`config.mk`:
```
export PLATFORM = asap7
export DESIGN_NAME = reset_sequencer
export DESIGN_NICKNAME = d
export VERILOG_FILES = /design/src/rtl/reset_sequencer.sv
export SDC_FILE = /design/constraint.sdc
export NUM_CORES = 1
export LEC_CHECK = 0
export BUFFER_PORTS_ARGS = -buffer_cell BUFx4_ASAP7_75t_R
export CORE_UTILIZATION = 55
export CORNER = TC
export DETAILED_ROUTE_END_ITERATION = 8
export HOLD_SLACK_MARGIN = 3.0
export PLACE_DENSITY = 0.73
export SLEW_MARGIN = 10
export SYNTH_ARGS = -nofsm -noshare
export SYNTH_HDL_FRONTEND = slang
export SYNTH_SLANG_ARGS = --single-unit
```
`constraint.sdc`:
```
# times in ps, capacitances in fF
create_clock -name clock -period 814 [get_ports clock]
set_clock_uncertainty 5 [all_clocks]
set_input_delay 162.8 -clock clock [delete_from_list [all_inputs] [get_ports clock]]
set_output_delay 162.8 -clock clock [all_outputs]
set_load 10 [all_outputs]
```
`src/rtl/reset_sequencer.sv`:
```
// Board-level reset sequencer: brings up the PLL, waits for a stable lock, then
// releases staged subsystem resets in order. Handles button, lock-loss and warm resets.
//
// state    | meaning
// PLLRST   | PLL held in reset, all stages held
// WAITLOCK | PLL running, waiting for lock (retries on timeout)
// STABLE   | lock seen, waiting for it to stay high continuously
// RELEASE  | releasing stage resets one by one, bit 0 first
// RUN      | all stages released, ready high
module reset_sequencer #(
  parameter int NUM_STAGES     = 3,
  parameter int PLL_RST_CYCLES = 16,
  parameter int LOCK_TIMEOUT   = 65536,
  parameter int STABLE_CYCLES  = 4194304,
  parameter int STAGE_GAP      = 16,
  parameter int CNT_WIDTH      = 23
) (
  input  logic                  clock,
  input  logic                  reset,
  input  logic                  pll_lock,
  input  logic                  ext_req,
  input  logic                  warm_req,
  output logic                  pll_reset,
  output logic [NUM_STAGES-1:0] stage_reset,
  output logic                  ready,
  output logic [2:0]            state,
  output logic [7:0]            retry_count,
  output logic [7:0]            loss_count
);

  localparam int IDX_W = (NUM_STAGES > 1) ? $clog2(NUM_STAGES) : 1;
  localparam logic [IDX_W-1:0]     LAST_IDX = IDX_W'(NUM_STAGES - 1);
  localparam logic [CNT_WIDTH-1:0] T_PLLRST = CNT_WIDTH'(PLL_RST_CYCLES - 1);
  localparam logic [CNT_WIDTH-1:0] T_LOCK   = CNT_WIDTH'(LOCK_TIMEOUT - 1);
  localparam logic [CNT_WIDTH-1:0] T_STABLE = CNT_WIDTH'(STABLE_CYCLES - 1);
  localparam logic [CNT_WIDTH-1:0] T_GAP    = CNT_WIDTH'(STAGE_GAP - 1);

  typedef enum logic [2:0] {
    PLLRST   = 3'd0,
    WAITLOCK = 3'd1,
    STABLE   = 3'd2,
    RELEASE  = 3'd3,
    RUN      = 3'd4
  } state_t;

  state_t                  cur, nxt;
  logic [CNT_WIDTH-1:0]    timer, timer_nxt;
  logic [IDX_W-1:0]        idx, idx_nxt;
  logic                    retry_inc, loss_inc, stage_step;
  logic                    pll_reset_nxt, ready_nxt;
  logic [NUM_STAGES-1:0]   stage_nxt;
  logic                    lock_meta, lock_s, ext_meta, ext_s;

  // Plain 2-flop synchronizers; left unreset so they track the pins during reset.
  always_ff @(posedge clock) begin
    lock_meta <= pll_lock;
    lock_s    <= lock_meta;
    ext_meta  <= ext_req;
    ext_s     <= ext_meta;
  end

  always_ff @(posedge clock) begin
    if (reset) begin
      cur         <= PLLRST;
      timer       <= '0;
      idx         <= '0;
      pll_reset   <= 1'b1;
      stage_reset <= '1;
      ready       <= 1'b0;
      retry_count <= 8'd0;
      loss_count  <= 8'd0;
    end else begin
      cur         <= nxt;
      timer       <= timer_nxt;
      idx         <= idx_nxt;
      pll_reset   <= pll_reset_nxt;
      stage_reset <= stage_nxt;
      ready       <= ready_nxt;
      if (retry_inc && retry_count != 8'hFF) retry_count <= retry_count + 8'd1;
      if (loss_inc && loss_count != 8'hFF)   loss_count  <= loss_count + 8'd1;
    end
  end

  always_comb begin
    nxt        = cur;
    timer_nxt  = timer + 1'b1;
    idx_nxt    = idx;
    retry_inc  = 1'b0;
    loss_inc   = 1'b0;
    stage_step = 1'b0;
    if (ext_s) begin
      nxt       = PLLRST;
      timer_nxt = '0;
    end else begin
      case (cur)
        PLLRST: begin
          if (timer == T_PLLRST) begin
            nxt       = WAITLOCK;
            timer_nxt = '0;
          end
        end
        WAITLOCK: begin
          if (lock_s) begin
            nxt       = STABLE;
            timer_nxt = '0;
          end else if (timer == T_LOCK) begin
            nxt       = PLLRST;
            timer_nxt = '0;
            retry_inc = 1'b1;
          end
        end
        STABLE: begin
          if (!lock_s) begin
            nxt       = WAITLOCK;
            timer_nxt = '0;
          end else if (timer == T_STABLE) begin
            nxt       = RELEASE;
            timer_nxt = '0;
            idx_nxt   = '0;
          end
        end
        RELEASE: begin
          if (!lock_s) begin
            nxt       = PLLRST;
            timer_nxt = '0;
            loss_inc  = 1'b1;
          end else if (timer == T_GAP) begin
            timer_nxt  = '0;
            stage_step = 1'b1;
            idx_nxt    = idx + 1'b1;
            if (idx == LAST_IDX) nxt = RUN;
          end
        end
        RUN: begin
          // Timer parked at zero here so it can never wrap.
          timer_nxt = '0;
          if (!lock_s) begin
            nxt      = PLLRST;
            loss_inc = 1'b1;
          end else if (warm_req) begin
            nxt = STABLE;
          end
        end
        default: begin
          nxt       = PLLRST;
          timer_nxt = '0;
        end
      endcase
    end
  end

  always_comb begin
    pll_reset_nxt = (nxt == PLLRST);
    ready_nxt     = (nxt == RUN);
    stage_nxt     = stage_reset;
    if (nxt == PLLRST || nxt == WAITLOCK || nxt == STABLE) begin
      stage_nxt = '1;
    end else if (stage_step) begin
      for (int i = 0; i < NUM_STAGES; i++) begin
        if (idx == IDX_W'(i)) stage_nxt[i] = 1'b0;
      end
    end
  end

  assign state = cur;

endmodule

```
* Word-level counts from Yosys, hierarchy flattened
Index checks and enable logic that the tools add are counted.
** Word-level totals
- Register bits :: 53
- Input port bits :: 5
- Output and inout bits :: 24
- Logic and storage cells :: 87
** Cells by class
- Add/subtract/negate cells :: 4
- Equality and inequality tests :: 18
- Multiplexer cells :: 35
- Bitwise logic cells :: 1
- Reduce and logical (&&, ||, !) cells :: 15
** Operators by type and width (number)
- 23-bit 2-to-1 mux :: 6
- 23-bit one-hot mux with 4 select lines :: 1
- 3-bit 2-to-1 mux :: 11
- 23-bit by 1-bit adder with 23-bit output, second input constant :: 1
- 23-bit by 16-bit equality test with 1-bit output, second input constant :: 1
- 23-bit by 22-bit equality test with 1-bit output, second input constant :: 1
- 23-bit by 4-bit equality test with 1-bit output, second input constant :: 1
- 8-bit by 1-bit adder with 8-bit output, second input constant :: 2
- 8-bit inequality test, second input constant :: 2
- 3-bit one-hot mux with 5 select lines :: 1
- 1-bit 2-to-1 mux :: 11
- 3-bit by 2-bit equality test with 1-bit output, second input constant :: 3
- 2-bit 2-to-1 mux :: 4
- 2-bit inequality test, second input constant :: 4
- 3-bit by 1-bit equality test with 1-bit output, second input constant :: 2
- 3-bit equality test, second input constant :: 2
- 3-bit logical NOT :: 2
- 2-bit AND reduction :: 3
- 6-bit AND reduction :: 1
- 2-bit OR reduction :: 3
- 2-bit one-hot mux with 2 select lines :: 1
- 2-bit by 1-bit adder with 2-bit output, second input constant :: 1
- 2-bit by 1-bit equality test with 1-bit output, second input constant :: 1
- 2-bit equality test, second input constant :: 1
- 5 further kinds :: 7

* Longest topological paths before layout
Gate-level depths: netlist (run 1).
- Depth after elaboration :: 10
- Gate-level depth with buffers :: 10

* Worst setup path before layout (run 1)
Ideal clock, no wire load.
- Path type :: register to output
- Start point :: register, netlist name ready
- End point :: output port state[2]
- Data arrival time :: 197.3 ps
- Required time :: 646.2 ps
- Path slack :: 448.9 ps
- Stages on the path, launching flop included :: 4
- Path buffers :: 2
- Cell sequence :: DFFHQNx1 > BUFx2 > INVx1 > BUFx2
** RTL lines
- end: declaration :: RTL line 26 : output logic [2:0] state,

* Final worst setup path (run 1)
- Start point :: register timer[0]
- End point :: register timer[11]
** On the way
- Word-level cells in the longest chain between the ends :: 4
** RTL lines
- start: declaration :: RTL line 47 : logic [CNT_WIDTH-1:0] timer, timer_nxt;
- start signal: assignment :: RTL line 74 : timer <= timer_nxt;
- 23-bit by 1-bit adder with 23-bit output (tied with other cells) :: RTL line 86 : timer_nxt = timer + 1'b1;
- 23-bit 2-to-1 mux (on tied branches)
- 23-bit 2-to-1 mux (on tied branches) :: RTL line 123, 103, 113
- 23-bit one-hot mux with 4 select lines (*) :: RTL line 95 : case (cur)
Every way passes the cells marked *; elsewhere a longest branch is shown, timed or not.
A chain may end at the register's enable or synchronous reset.

==> reports/results.ini, run 1 <==
[setup_path]
critPathMaxStageDelay_ps = 84
worstPathBufferInverterCount = 0
endpoint_kind = flip-flop
critical_path_fanout_max = 23
worst-setup-path-type = flip-flop to flip-flop
cp-start-kind = flip-flop
critical-path-slowest-cell = DFFHQNx1_ASAP7_75t_R
depth_of_the_most_critical_reg_to_reg_path = 6
crit_chain = OR4x1, OR3x1, OR3x2, AO22x2, OA21x2, OA211x2
timing.critical_path.required_ps = 873
family_of_cells_with_the_greatest_summed_delay_on_the_critical_path = simple AND/OR/NAND/NOR gates
timing.critical_path.arrival_ps = 483
timing.critical_path.depth = 6

[timing]
min_period_ps = 424
tightestPinTransition_ps = 107
timing.final.max_slew_violations = 0
unrepaired_setup_endpoints_after_global_routing = no
finalWorstSetupSlack_ps = 390
final-hold-violation-count = 0
maxSlewHeadroom = 0.666
tns_ps = 0
setup-violations-final = 0
achievable-frequency_ghz = 2.36
final_min_period_over_clock_period = 0.521
fin_hold_ws_ps = 38.1

[die]
placeableCoreArea_um2 = 67.4
floorplan.die_area_um2 = 107
io_pins = 29
std_cell_rows = 30
fp.dieW_um = 10.3
fp.dieH_um = 10.3
start_util = 0.569

[synthesis]
synth-seq-area-share = 0.396
synth-warning-count = 1
synth.lib_cells_used.distinct = 33
post_synth_inst_count = 295
ys_ff_latch = 52
synthDominantCellAreaShare = 0.396
primary_flip_flop_cell_chosen_by_synthesis_mapping = DFFHQNx1_ASAP7_75t_R
synth_area_leaders = DFFHQNx1_ASAP7_75t_R (40%), NAND2x1_ASAP7_75t_R (7.1%), OR3x1_ASAP7_75t_R (5.9%)
number_of_nets_produced_by_synthesis = 300
synth_area_per_inst_um2 = 0.130
netlist_area_um2 = 38.3
synthArstFlopShare = 0
synth_top_cell_by_area = DFFHQNx1_ASAP7_75t_R

[cts]
worstSkewPairLatency_ps = 58
postCtsResizedCells = 0
numCtsBuffers = 5
cts_tree = done
clk_transition_reported_paths_ps = 46
post-cts-setup-buffers = 0
clock-root-buffer = BUFx2_ASAP7_75t_R
cts_hold_buf = 0
clock_tree.buffer_depth = 2
numClockSinks = 52
clock_tree.htree_level_count = 2

[final_layout]
final.fill_count = 379
mostFrequentLayoutCells = DFFHQNx1_ASAP7_75t_R (52), INVx1_ASAP7_75t_R (37), NAND2x1_ASAP7_75t_R (31), BUFx4_ASAP7_75t_R (28), OR3x1_ASAP7_75t_R (26)
final_core_util = 0.628
synthToLayoutAreaGrowth_pct = 10.5
finish.net_count = 323
diodes = 0
drive_gt1_frac = 0.289
mostFrequentLayoutCell = DFFHQNx1_ASAP7_75t_R

[route]
viasPerCell = 6.81
drt_iter0_drcs = 52
vias = 2573
route.detailed.drc = 0
routed_wire_length_per_instance_um = 1.63
route.final.wire_length_um = 618
drtAntennaViolNets = 0
drt-pass1-iter-count = 3

[hold_path]
min-delay-path-class = flip-flop to flip-flop
holdPathStages = 1

[grt]
grt_overflow = 0
grt_max_degree = 24
globalRouteTotalUtil = 0.0727
first_pass_grt_wire_length_mm = 1.05
first_global_vias = 2381

[placed_design]
gp_congestion = 0.538
detailedPlace.worstSlack_ps = 391
port-buffer-count = 28
hpwlAfterDp_um = 471

[power_and_ir_drop]
irDropWorstVdd_uv = 1040
power_density_nw_per_um2 = 2680
post-layout-total-power_uw = 114
p_leak_uw = 0.0424

[flow_run]
max_cap_violations = 0

[outcome]
status = complete, no violations

-- cell type report --
cell class / instances / area, um^2 / share of cell area
Sequential cell: 52 / 15.2 / 0.358
Tap cell: 60 / 1.75 / 0.0413
Multi-Input combinational cell: 194 / 20.3 / 0.480
Clock buffer: 7 / 0.642 / 0.0152
Timing Repair Buffer: 28 / 2.86 / 0.0675
Inverter: 37 / 1.62 / 0.0382
-- cells by family after synthesis --
logic type | synth area share
compound gates | 0.105
xor+xnor | 0.0381
buf+inv | 0.0746
flops | 0.396
simple gates | 0.387
-- Yosys cell counts, drive strengths merged, types with 8 or more instances --
master / n
AND2: 13
AND3: 29
AND4: 11
BUF: 12
DFFHQN: 52
INV: 37
NAND2: 31
NOR2: 8
OAI21: 9
OR3: 27
OR4: 14
OR5: 8
-- per-stage QoR --
| stage | cell area, um^2 | cells |
|---|---|---|
| floorplan | 38.3 | 295 |
| global placement | 41.7 | 371 |
| detailed placement | 41.7 | 371 |
| CTS | 42.3 | 378 |
| global route | 42.3 | 378 |
| finish | 42.3 | 378 |
-- path summary, 6_finish.rpt --
| check | start | to | slack [ps] |
|---|---|---|---|
| min reg2reg | ext_meta | ext_s | 38 |
| max reg2reg | timer[0] | timer[11] | 390 |
| min | ext_meta | ext_s | 38 |
| max | timer[0] | timer[11] | 390 |
-- power breakdown --
| part | switching, uW | leakage (uW) | internal [uW] |
|---|---|---|---|
| Sequential | 0.694 | 0.0114 | 75.0 |
| Clock | 22.4 | 0.000716 | 12.7 |
| Combinational | 1.62 | 0.0303 | 1.07 |
-- metal layers --
metal,part of all wire,routed length [um],up-vias,track usage
M2,0.45,276,1368,0.181
M4,0.073,45,23,0.0212
M6,0,0,0,0
M1,-,-,1056,-
M5,0.019,12,0,0.0166
M3,0.46,283,126,0.136
M7,0,0,-,0
-- state kept, by name (all words and copies together), names as in the netlist --
register / flops
timer: 23
loss_count: 8
retry_count: 8
stage_reset: 3
idx: 2
state: 2
ext_meta: 1
ext_s: 1
lock_meta: 1
lock_s: 1
pll_reset: 1
ready: 1
Power figures use the tool's default switching activity.
==> run 2, diff against run 1 <==
- CORE_UTILIZATION: 55 -> 53
- clock period: 814 -> 351 ps (I/O delays scaled with it)
==> run 2 against run 1 <==
Design area increased by 4.6%. Count of clock-buffer cells in the layout shrank 2. Global-route usage barely moved. Worst hold slack lost 20 ps. Combinational power grew to 3.2 times the previous value. Clock power increased by 110%. Utilization is essentially flat. Critical path depth up 1. Die area is 3.0% higher. Largest cell class unchanged.
==> reports/results.ini, run 2 (synthesis gave the netlist of run 1 again) <==
[timing]
maxSlewHeadroom = 0.777  ; +0.111
setup-violations-final = 0  ; unchanged
finalWorstSetupSlack_ps = 12.9  ; -377 ps
min_period_ps = 338  ; -86.3 ps
unrepaired_setup_endpoints_after_global_routing = no
fin_hold_ws_ps = 18.4  ; -19.7 ps
achievable-frequency_ghz = 2.96  ; +26%
timing.final.max_slew_violations = 0  ; unchanged
final_min_period_over_clock_period = 0.963  ; +0.442
tns_ps = 0  ; unchanged
final-hold-violation-count = 0  ; unchanged
tightestPinTransition_ps = 71.4  ; -35.6 ps

[power_and_ir_drop]
power_report.internal_total_uw = 195  ; +120%
p_sw_frac = 0.238  ; +0.0194
p_leak_uw = 0.0465  ; +9.7%
irDropWorstVdd_uv = 1590  ; +53%
power_density_nw_per_um2 = 5780  ; +120%
share_clk_of_total_power = 0.282  ; -0.027
power_switching_uw = 60.8  ; +150%
sequential_power_share = 0.684  ; +0.017
post-layout-total-power_uw = 256  ; +130%
p_comb_frac = 0.033  ; +0.009

[grt]
grt_max_degree = 16  ; -33%
grt_overflow = 0  ; unchanged
globalRouteTotalUtil = 0.0728  ; +0.000114
first_pass_grt_wire_length_mm = 1.07  ; +1.7%
first_global_vias = 2487  ; +4.5%

[setup_path]
critical_path_fanout_max = 8  ; -65%
timing.critical_path.required_ps = 406  ; -467 ps
worst-setup-path-type = flip-flop to flip-flop
endpoint_kind = flip-flop
cp-start-kind = flip-flop
timing.critical_path.arrival_ps = 393  ; -91 ps

[die]
placeableCoreArea_um2 = 70.5  ; +4.7%
start_util = 0.543  ; -0.0254
floorplan.die_area_um2 = 110  ; +3.0%
fp.dieH_um = 10.5  ; +1.5%
io_pins = 29  ; unchanged
fp.dieW_um = 10.5  ; +1.5%
std_cell_rows = 31  ; +3.3%

[final_layout]
reg_top3 = timer x23, loss_count x8, retry_count x8
diodes = 0  ; unchanged
synthToLayoutAreaGrowth_pct = 15.6
mostFrequentLayoutCell = DFFHQNx1_ASAP7_75t_R
final_core_util = 0.628  ; about the same
finish.net_count = 345  ; +6.8%
final.fill_count = 412  ; +8.7%
largest_register_ffs = 23  ; unchanged
drive_gt1_frac = 0.338  ; +0.0489
largest_register = timer
mostFrequentLayoutCells = DFFHQNx1_ASAP7_75t_R (52), INVx1_ASAP7_75t_R (37), NAND2x1_ASAP7_75t_R (31), BUFx4_ASAP7_75t_R (28), OR3x1_ASAP7_75t_R (25)

[cts]
numClockSinks = 52  ; unchanged
worstSkewPairLatency_ps = 60  ; +2 ps
clock-root-buffer = BUFx2_ASAP7_75t_R
clock_tree.htree_level_count = 2  ; unchanged
clock_tree.buffer_depth = 2  ; unchanged
cts_tree = done
numCtsBuffers = 5  ; unchanged
clk_transition_reported_paths_ps = 50  ; +3 ps

[hold_path]
min-delay-path-class = input port to flip-flop

[flow_run]
max_cap_violations = 0  ; unchanged

[placed_design]
port-buffer-count = 28  ; unchanged
gp_congestion = 0.546  ; +1.6%
hpwlAfterDp_um = 491  ; +4.4%
detailedPlace.worstSlack_ps = 9.09  ; -382 ps

[route]
routed_wire_length_per_instance_um = 1.56  ; -4.6%
viasPerCell = 6.56  ; -3.6%
route.detailed.drc = 0  ; unchanged
route.final.wire_length_um = 627  ; +1.5%
drt_iter0_drcs = 70  ; +35%
drt-pass1-iter-count = 3  ; unchanged
vias = 2638  ; +2.5%
drtAntennaViolNets = 0  ; unchanged

[outcome]
status = complete, no violations

run 2: power by group through the flow:
stage	clock [uW]	combinational (uW)	sequential [uW]
2_1_floorplan	0	6.96	183
3_3_place_gp	0	8.20	183
3_5_place_dp	0	8.27	183
4_1_cts	72.3	8.30	175
5_1_grt	77.6	8.97	175
6_report	72.2	8.57	175
run 2: area by class of cell:
class / count / area (um^2) / share of cell area
multi-input cells: 194 / 20.3 / 0.459
clock buffers: 5 / 0.365 / 0.00823
inverters: 37 / 1.62 / 0.0365
flip-flops and latches: 52 / 15.2 / 0.342
clock inverters: 2 / 0.146 / 0.00329
well taps: 62 / 1.81 / 0.0408
repair buffers: 50 / 4.87 / 0.110
run 2: what timing repair did:
item,4_1_cts,5_1_grt
resized for setup,0,1
setup buffers,0,1
endpoints found under the setup margin,0,7
hold endpoints to repair,0,2
hold buffers,0,2
run 2: worst paths after layout:
| kind | from | end | slack (ps) | cells past startpoint |
|---|---|---|---|---|
| hold / removal | reset | idx[0] | 18 | 2 |
| setup / recovery | timer[7] | timer[14] | 13 | 7 |
| hold reg to reg | ext_meta | ext_s | 37 | 1 |
| setup reg to reg | timer[7] | timer[14] | 13 | 7 |
run 2: worst max-delay path: stages (launching register included):
cell and delay [ps]:
DFFHQNx1_ASAP7_75t_R 67, OR4x2_ASAP7_75t_R 56, OR3x2_ASAP7_75t_R 48, OR4x1_ASAP7_75t_R 45, AO22x2_ASAP7_75t_R 29, OA21x2_ASAP7_75t_R 35, BUFx3_ASAP7_75t_R 31, AND2x4_ASAP7_75t_R 22
run 2: stage by stage:
step / cell area (um^2) / instances
after floorplan: 38.3 / 295
after global placement: 43.5 / 392
after detailed placement: 43.5 / 392
after CTS: 44.0 / 399
after global routing: 44.3 / 402
final: 44.3 / 402
run 2: layer usage:
metal / vias up / share of wire / wire length (um) / track usage
M1: 1099 / - / - / -
M2: 1390 / 0.43 / 269 / 0.175
M3: 124 / 0.47 / 297 / 0.143
M4: 25 / 0.070 / 44 / 0.0187
M5: 0 / 0.024 / 15 / 0.0180
M6: 0 / 0 / 0 / 0
M7: - / 0 / 0 / 0
